## src/rtl/l2_ecc_mon_pkg.sv

```systemverilog
// rtl/l2_ecc_mon_pkg.sv - shared types, defaults and saturating add for the L2 ECC error monitor
package l2_ecc_mon_pkg;

  typedef enum logic {
    ECC_CH_R = 1'b0,
    ECC_CH_B = 1'b1
  } ecc_chan_e;

  localparam int unsigned DefaultCntWidth = 16;

  // Adds b to a and clamps the result to the all-ones value of a w-bit counter (w <= 32)
  function automatic logic [31:0] sat_add(input logic [31:0] a, input logic [31:0] b,
                                          input int unsigned w);
    logic [32:0] sum;
    logic [32:0] max;
    max = (33'd1 << w) - 33'd1;
    sum = {1'b0, a} + {1'b0, b};
    if (sum > max) begin
      return max[31:0];
    end
    return sum[31:0];
  endfunction

endpackage

```

## src/rtl/l2_ecc_err_mon_if.sv

```systemverilog
// rtl/l2_ecc_err_mon_if.sv - snooped R/B response handshakes, IDs and ECC user bits of the L2 ports
interface l2_ecc_err_mon_if #(
  parameter int unsigned NumPort    = 2,
  parameter int unsigned AxiIdWidth = 5
);

  logic [NumPort-1:0]                 r_hs;
  logic [NumPort-1:0][AxiIdWidth-1:0] r_id;
  logic [NumPort-1:0]                 r_err;
  logic [NumPort-1:0]                 b_hs;
  logic [NumPort-1:0][AxiIdWidth-1:0] b_id;
  logic [NumPort-1:0]                 b_err;

  modport master (
    output r_hs, r_id, r_err, b_hs, b_id, b_err
  );

  modport slave (
    input r_hs, r_id, r_err, b_hs, b_id, b_err
  );

endinterface

```

## src/rtl/l2_ecc_log_fifo.sv

```systemverilog
// rtl/l2_ecc_log_fifo.sv - register-based synchronous FIFO with generic entry type, no fall-through
module l2_ecc_log_fifo #(
  parameter int unsigned LogDepth = 3,
  parameter type         entry_t  = logic [7:0]
) (
  input  logic   clk_i,
  input  logic   rst_ni,
  input  logic   push_i,
  input  entry_t data_i,
  input  logic   pop_i,
  output entry_t data_o,
  output logic   full_o,
  output logic   empty_o
);

  localparam int unsigned Depth = 1 << LogDepth;

  // Pointers carry one extra wrap bit so full and empty are distinguishable
  logic [LogDepth:0] wptr_q, wptr_d;
  logic [LogDepth:0] rptr_q, rptr_d;
  entry_t            mem_q [Depth];
  logic              push_en;
  logic              pop_en;

  assign empty_o = (wptr_q == rptr_q);
  assign full_o  = (wptr_q[LogDepth-1:0] == rptr_q[LogDepth-1:0]) &&
                   (wptr_q[LogDepth] != rptr_q[LogDepth]);

  // A pop frees a slot in the same cycle, so a push into a full FIFO is taken when popping
  assign pop_en  = pop_i & ~empty_o;
  assign push_en = push_i & (~full_o | pop_en);

  assign wptr_d = wptr_q + {{LogDepth{1'b0}}, push_en};
  assign rptr_d = rptr_q + {{LogDepth{1'b0}}, pop_en};

  assign data_o = mem_q[rptr_q[LogDepth-1:0]];

  // Pointer advance and entry write
  always_ff @(posedge clk_i or negedge rst_ni) begin
    if (!rst_ni) begin
      wptr_q <= '0;
      rptr_q <= '0;
      for (int unsigned i = 0; i < Depth; i++) begin
        mem_q[i] <= '0;
      end
    end else begin
      wptr_q <= wptr_d;
      rptr_q <= rptr_d;
      if (push_en) begin
        mem_q[wptr_q[LogDepth-1:0]] <= data_i;
      end
    end
  end

endmodule

```

## src/rtl/l2_ecc_err_mon.sv

```systemverilog
// rtl/l2_ecc_err_mon.sv - L2 ECC error monitor: counters, sticky flag, irq; log FIFO under L2_ECC_MON_LOG_EN
module l2_ecc_err_mon
  import l2_ecc_mon_pkg::*;
#(
  parameter int unsigned NumPort    = 2,
  parameter int unsigned AxiIdWidth = 5,
  parameter int unsigned LogDepth   = 3,
  parameter int unsigned CntWidth   = DefaultCntWidth,
  localparam int unsigned PortW     = (NumPort > 1) ? $clog2(NumPort) : 1
) (
  input  logic                  clk_i,
  input  logic                  rst_ni,
  l2_ecc_err_mon_if.slave       snoop_if,
  input  logic                  clear_i,
  output logic                  ecc_error_o,
  output logic                  irq_o,
  output logic [CntWidth-1:0]   err_cnt_o,
  output logic [CntWidth-1:0]   drop_cnt_o,
  output logic                  log_valid_o,
  input  logic                  log_ready_i,
  output logic [PortW-1:0]      log_port_o,
  output logic                  log_chan_o,
  output logic [AxiIdWidth-1:0] log_id_o
);

  logic [NumPort-1:0]  evt_r;
  logic [NumPort-1:0]  evt_b;
  logic                any_evt;
  logic [31:0]         evt_cnt;
  logic [31:0]         drop_inc;

  logic [CntWidth-1:0] err_cnt_q, err_cnt_d;
  logic [CntWidth-1:0] drop_cnt_q, drop_cnt_d;
  logic                ecc_q, ecc_d;
  logic                irq_q, irq_d;

  // Decode this cycle's error beats and count them
  always_comb begin
    evt_r   = snoop_if.r_hs & snoop_if.r_err;
    evt_b   = snoop_if.b_hs & snoop_if.b_err;
    any_evt = |{evt_r, evt_b};
    evt_cnt = '0;
    for (int p = 0; p < NumPort; p++) begin
      evt_cnt = evt_cnt + 32'(evt_r[p]) + 32'(evt_b[p]);
    end
  end

`ifdef L2_ECC_MON_LOG_EN
  typedef struct packed {
    logic [PortW-1:0]      port;
    ecc_chan_e             chan;
    logic [AxiIdWidth-1:0] id;
  } log_entry_t;

  log_entry_t sel_entry;
  log_entry_t head_entry;
  logic       sel_found;
  logic       fifo_full;
  logic       fifo_empty;
  logic       pop;
  logic       push_acc;

  // Pick one event to log: lowest port first, R before B within a port
  always_comb begin
    sel_found = 1'b0;
    sel_entry = '0;
    for (int p = 0; p < NumPort; p++) begin
      if (!sel_found && evt_r[p]) begin
        sel_found      = 1'b1;
        sel_entry.port = PortW'(p);
        sel_entry.chan = ECC_CH_R;
        sel_entry.id   = snoop_if.r_id[p];
      end
      if (!sel_found && evt_b[p]) begin
        sel_found      = 1'b1;
        sel_entry.port = PortW'(p);
        sel_entry.chan = ECC_CH_B;
        sel_entry.id   = snoop_if.b_id[p];
      end
    end
  end

  assign pop      = ~fifo_empty & log_ready_i;
  assign push_acc = sel_found & (~fifo_full | pop);
  assign drop_inc = evt_cnt - 32'(push_acc);

  l2_ecc_log_fifo #(
    .LogDepth (LogDepth),
    .entry_t  (log_entry_t)
  ) u_log_fifo (
    .clk_i   (clk_i),
    .rst_ni  (rst_ni),
    .push_i  (sel_found),
    .data_i  (sel_entry),
    .pop_i   (log_ready_i),
    .data_o  (head_entry),
    .full_o  (fifo_full),
    .empty_o (fifo_empty)
  );

  assign log_valid_o = ~fifo_empty;
  assign log_port_o  = head_entry.port;
  assign log_chan_o  = head_entry.chan;
  assign log_id_o    = head_entry.id;
`else
  // Without the log every event is a drop; IDs and the pop strobe have no consumer
  logic unused_log_inputs;
  assign unused_log_inputs = ^{snoop_if.r_id, snoop_if.b_id, log_ready_i};

  assign drop_inc    = evt_cnt;
  assign log_valid_o = 1'b0;
  assign log_port_o  = '0;
  assign log_chan_o  = 1'b0;
  assign log_id_o    = '0;
`endif

  // Clear zeroes the base values; this cycle's events are then applied on top
  always_comb begin
    err_cnt_d  = CntWidth'(sat_add(clear_i ? 32'd0 : 32'(err_cnt_q), evt_cnt, CntWidth));
    drop_cnt_d = CntWidth'(sat_add(clear_i ? 32'd0 : 32'(drop_cnt_q), drop_inc, CntWidth));
    ecc_d      = (ecc_q & ~clear_i) | any_evt;
    irq_d      = any_evt;
  end

  // Counter, sticky flag and irq registers
  always_ff @(posedge clk_i or negedge rst_ni) begin
    if (!rst_ni) begin
      err_cnt_q  <= '0;
      drop_cnt_q <= '0;
      ecc_q      <= 1'b0;
      irq_q      <= 1'b0;
    end else begin
      err_cnt_q  <= err_cnt_d;
      drop_cnt_q <= drop_cnt_d;
      ecc_q      <= ecc_d;
      irq_q      <= irq_d;
    end
  end

  assign err_cnt_o   = err_cnt_q;
  assign drop_cnt_o  = drop_cnt_q;
  assign ecc_error_o = ecc_q;
  assign irq_o       = irq_q;

endmodule

```

## src/flat_wrapper.sv

```systemverilog
// flat-port wrapper written by rule: the top's interface ports become plain ports
module l2_ecc_err_mon_flat import l2_ecc_mon_pkg::*;
#(
  parameter int unsigned NumPort    = 2,
  parameter int unsigned AxiIdWidth = 5,
  parameter int unsigned LogDepth   = 3,
  parameter int unsigned CntWidth   = DefaultCntWidth,
  localparam int unsigned PortW     = (NumPort > 1) ? $clog2(NumPort) : 1
)
  (clk_i, rst_ni, clear_i, ecc_error_o, irq_o, err_cnt_o, drop_cnt_o, log_valid_o, log_ready_i, log_port_o, log_chan_o, log_id_o, snoop_if_r_hs, snoop_if_r_id, snoop_if_r_err, snoop_if_b_hs, snoop_if_b_id, snoop_if_b_err);
  l2_ecc_err_mon_if #(.NumPort(NumPort), .AxiIdWidth(AxiIdWidth)) snoop_if_i ();
  input  logic clk_i;
  input  logic rst_ni;
  input  logic clear_i;
  output logic ecc_error_o;
  output logic irq_o;
  output logic [CntWidth-1:0] err_cnt_o;
  output logic [CntWidth-1:0] drop_cnt_o;
  output logic log_valid_o;
  input  logic log_ready_i;
  output logic [PortW-1:0] log_port_o;
  output logic log_chan_o;
  output logic [AxiIdWidth-1:0] log_id_o;
  input wire logic [$bits(snoop_if_i.r_hs)-1:0] snoop_if_r_hs;
  input wire logic [$bits(snoop_if_i.r_id)-1:0] snoop_if_r_id;
  input wire logic [$bits(snoop_if_i.r_err)-1:0] snoop_if_r_err;
  input wire logic [$bits(snoop_if_i.b_hs)-1:0] snoop_if_b_hs;
  input wire logic [$bits(snoop_if_i.b_id)-1:0] snoop_if_b_id;
  input wire logic [$bits(snoop_if_i.b_err)-1:0] snoop_if_b_err;
  assign snoop_if_i.r_hs = snoop_if_r_hs;
  assign snoop_if_i.r_id = snoop_if_r_id;
  assign snoop_if_i.r_err = snoop_if_r_err;
  assign snoop_if_i.b_hs = snoop_if_b_hs;
  assign snoop_if_i.b_id = snoop_if_b_id;
  assign snoop_if_i.b_err = snoop_if_b_err;
  l2_ecc_err_mon #(.NumPort(NumPort), .AxiIdWidth(AxiIdWidth), .LogDepth(LogDepth), .CntWidth(CntWidth)) u_core (.clk_i(clk_i), .rst_ni(rst_ni), .snoop_if(snoop_if_i), .clear_i(clear_i), .ecc_error_o(ecc_error_o), .irq_o(irq_o), .err_cnt_o(err_cnt_o), .drop_cnt_o(drop_cnt_o), .log_valid_o(log_valid_o), .log_ready_i(log_ready_i), .log_port_o(log_port_o), .log_chan_o(log_chan_o), .log_id_o(log_id_o));
endmodule
```

## config.mk

```make
export PLATFORM = ihp-sg13g2
export DESIGN_NAME = l2_ecc_err_mon_flat
export DESIGN_NICKNAME = d
export VERILOG_FILES = /design/src/rtl/l2_ecc_mon_pkg.sv /design/src/rtl/l2_ecc_err_mon_if.sv /design/src/rtl/l2_ecc_log_fifo.sv /design/src/rtl/l2_ecc_err_mon.sv /design/src/flat_wrapper.sv
export SDC_FILE = /design/constraint.sdc
export NUM_CORES = 1
export LEC_CHECK = 0
export BUFFER_PORTS_ARGS = -buffer_cell sg13g2_buf_4
export CAP_MARGIN = 0
export CORE_AREA = 20 20 105 116
export CTS_CLUSTER_DIAMETER = 120
export DETAILED_ROUTE_END_ITERATION = 7
export DIE_AREA = 0 0 125 136
export GPL_ROUTABILITY_DRIVEN = 0
export PLACE_DENSITY_LB_ADDON = 0.2
export SLEW_MARGIN = 20
export SYNTH_ARGS = -nofsm -noshare
export SYNTH_HDL_FRONTEND = slang
export SYNTH_SLANG_ARGS = --single-unit
```

## constraint.sdc

```tcl
create_clock -name clk_i -period 3.1 [get_ports clk_i]
set_clock_uncertainty 0.2 [all_clocks]
set_input_delay 0.62 -clock clk_i [delete_from_list [all_inputs] [get_ports clk_i]]
set_output_delay 0.62 -clock clk_i [all_outputs]
set_load 0.005 [all_outputs]
```

==> reports/qor.yml <==
drt-initial-drc-count: 98
tns_ps: 0
syn_area_per_cell_sq_um: 15.2
fp.dieArea_sq_um: 17000
grt_pass1_vias: 1924
setup_viol: 0
worst-path-max-fanout: 8
slew_headroom_pct: 83.4
num_rows: 24
cp-end-kind: "flop"
wl_um: 7260
path_class: "in -> reg"
drive_gt1_share_pct: 18.9
hp-class: "reg -> reg"
tap_cells: 0
grt_max_degree: 9
synth_simple_gate_area_share_pct: 26.7
cp_data_arrival_time_ps: 2140
power.leakage_nw: 214
grt_pass1_wl_um: 11900
cts_max_path_buffers: 2
rsz0062_at_grt: "no"
yosysUniqueCellTypes: 35
finalCoreUtilization_pct: 60.4
hpwl_um: 5750
crit_chain: "buf_4, nand2_2, xor2_1, xnor2_1, a221oi_1, nor2_2, nand4_1, buf_1, o21ai_1"
max_stage_delay_ps: 400
path_clk_slew_ps: 40
die_w_um: 125
path_delay_family: "simple AND/OR/NAND/NOR gates"
cts_inserted_buffers: 9
antenna_found_initial: 0
yosysWarnings: 1
synth-main-ff-cell: "dfrbpq_1"
finalPower_mw: 1.03
ant_nets: 0
syn_area_sq_um: 3800
required_ps: 3000
clk_latency_ps: 220
slowest_stage: "nand4_1"
vdd_ir_drop_max_mv: 1.65
p_per_area_nw_per_um2: 222
syn2layout_area_growth_pct: 21.7
vias: 1884
routedWlPerCell_um: 22.9
fanout_violations: 0
status: "complete, no violations"
cts_setup_buffers: 0
dp.cells: 302
synth_compound_area_share_pct: 15.4
globalRoute.totalOverflow: 0
drv_cap: 0
initial_core_util_pct: 49.6
synth_comb_area_leader: "simple AND/OR/NAND/NOR gates"
fin_crit_ps: 2240
final_nets: 345
min_path_cells: 1
drtPass1Iterations: 4
synth.mux.area_fraction_pct: 1.43
core_region_area_sq_um: 7660
cts-root-buf: "buf_4"
numPortBuffers: 44
syn_inst: 250
fmax_mhz: 447
pin_count: 74
timing.final.hold_violations: 0
dieHeight_um: 136
setup.worst_path.start_class: "input pin"
tightest_slew_ps: 416
finalNonFillerCells: 317
synth_xor_area_share_pct: 6.10
post_cts_resized: 0
via_per_inst: 5.94
postCtsHoldBufs: 0
timing.critical_path.buf_inv: 2
hold_ws_ps: 125
yosysSeqAreaShare_pct: 43.8
cts_max_level: 3
cts_tree: "done"
n_antenna_cell: 0
yosys_register_bits: 34
clock_sinks: 34
grt_util_all_layers_pct: 6.24
cp.depth: 9
drcViolationCount: 0
reg2reg_depth: 7
slew_viol_final: 0
period_share_pct: 72.2
-- where the power goes --
part	internal, mW	switching, mW
sequential	0.629	0.0200
clock	0.112	0.108
combinational	0.0816	0.0784
total	0.823	0.206
-- cells by family after synthesis --
logic type / count (synthesis)
xor+xnor: 16
flops: 34
mux: 3
buf+inv: 32
compound gates: 57
simple gates: 107
other cells: 1
-- placed cells by master, fill, tap and decap left out, drive strengths merged, types with 7 or more instances in the layout --
master / synthesis / layout
nor2: 14 / 14
xnor2: 12 / 12
nand3: 14 / 14
nand2: 19 / 19
nand4: 7 / 7
buf: 17 / 71
dfrbpq: 34 / 34
nor2b: 10 / 10
nor3: 14 / 14
inv: 15 / 21
a21oi: 18 / 18
tielo: 1 / 8
o21ai: 21 / 21
-- synth_stat cells, types with 2 or more instances --
master,count,share of area [%]
and4_1,5,1.9
and3_1,6,2.0
nor3_1,14,3.3
inv_1,14,2.0
nand3_1,14,3.3
nor2b_1,10,2.4
a21o_1,6,2.0
a22oi_1,6,1.7
o21ai_1,21,5.0
a21oi_1,17,4.1
nand3b_1,3,1.0
and2_1,5,1.2
nor2_2,2,0.57
dfrbpq_1,34,44
nand2b_1,5,1.2
buf_1,12,2.3
xnor2_1,12,4.6
nand4_1,7,2.0
a221oi_1,6,2.3
buf_2,2,0.48
nor2_1,12,2.3
xor2_1,4,1.5
mux2_1,3,1.4
buf_4,2,0.76
nand2_2,2,0.57
nand2_1,17,3.2
-- per-layer routing --
layer	wire, um	global-route usage [%]
Metal3	3150	9.50
Metal4	65	0
Metal5	0	0
Metal2	4040	16.5
-- cell type report --
class | instances | area [sq um]
clock buffers | 9 | 131
fillers | 421 | 3030
clock inverters | 6 | 32.7
multi-input cells | 183 | 1890
inverters | 15 | 83.5
tie cells | 8 | 58.1
repair buffers | 62 | 769
flip-flops and latches | 34 | 1670
-- through the flow --
stage / instance area, sq um / setup WS, ps
after floorplan: 3860 / 1090
after global placement: 4470 / 615
after detailed placement: 4470 / 643
after CTS: 4630 / 877
after global routing: 4630 / 705
final: 4630 / 863
-- registers in the layout, summed over array words and instances, names as in the netlist --
| register | flops |
|---|---|
| u_core.err_cnt_o | 16 |
| u_core.ecc_error_o | 1 |
| u_core.drop_cnt_o | 16 |
| u_core.irq_o | 1 |
-- final timing paths --
| kind | from | endpoint | slack [ps] |
|---|---|---|---|
| hold / removal | u_core.ecc_error_o$_DFF_PN0_ | u_core.ecc_error_o$_DFF_PN0_ | 120 |
| min in group asynchronous | rst_ni | u_core.drop_cnt_o[10]$_DFF_PN0_ | 400 |
| max in group asynchronous | rst_ni | u_core.err_cnt_o[1]$_DFF_PN0_ | 1810 |
| setup / recovery | snoop_if_b_err[0] | u_core.err_cnt_o[7]$_DFF_PN0_ | 860 |
| setup reg to reg | u_core.err_cnt_o[3]$_DFF_PN0_ | u_core.err_cnt_o[7]$_DFF_PN0_ | 1170 |
| hold reg to reg | u_core.ecc_error_o$_DFF_PN0_ | u_core.ecc_error_o$_DFF_PN0_ | 120 |
Power figures use the tool's default switching activity.
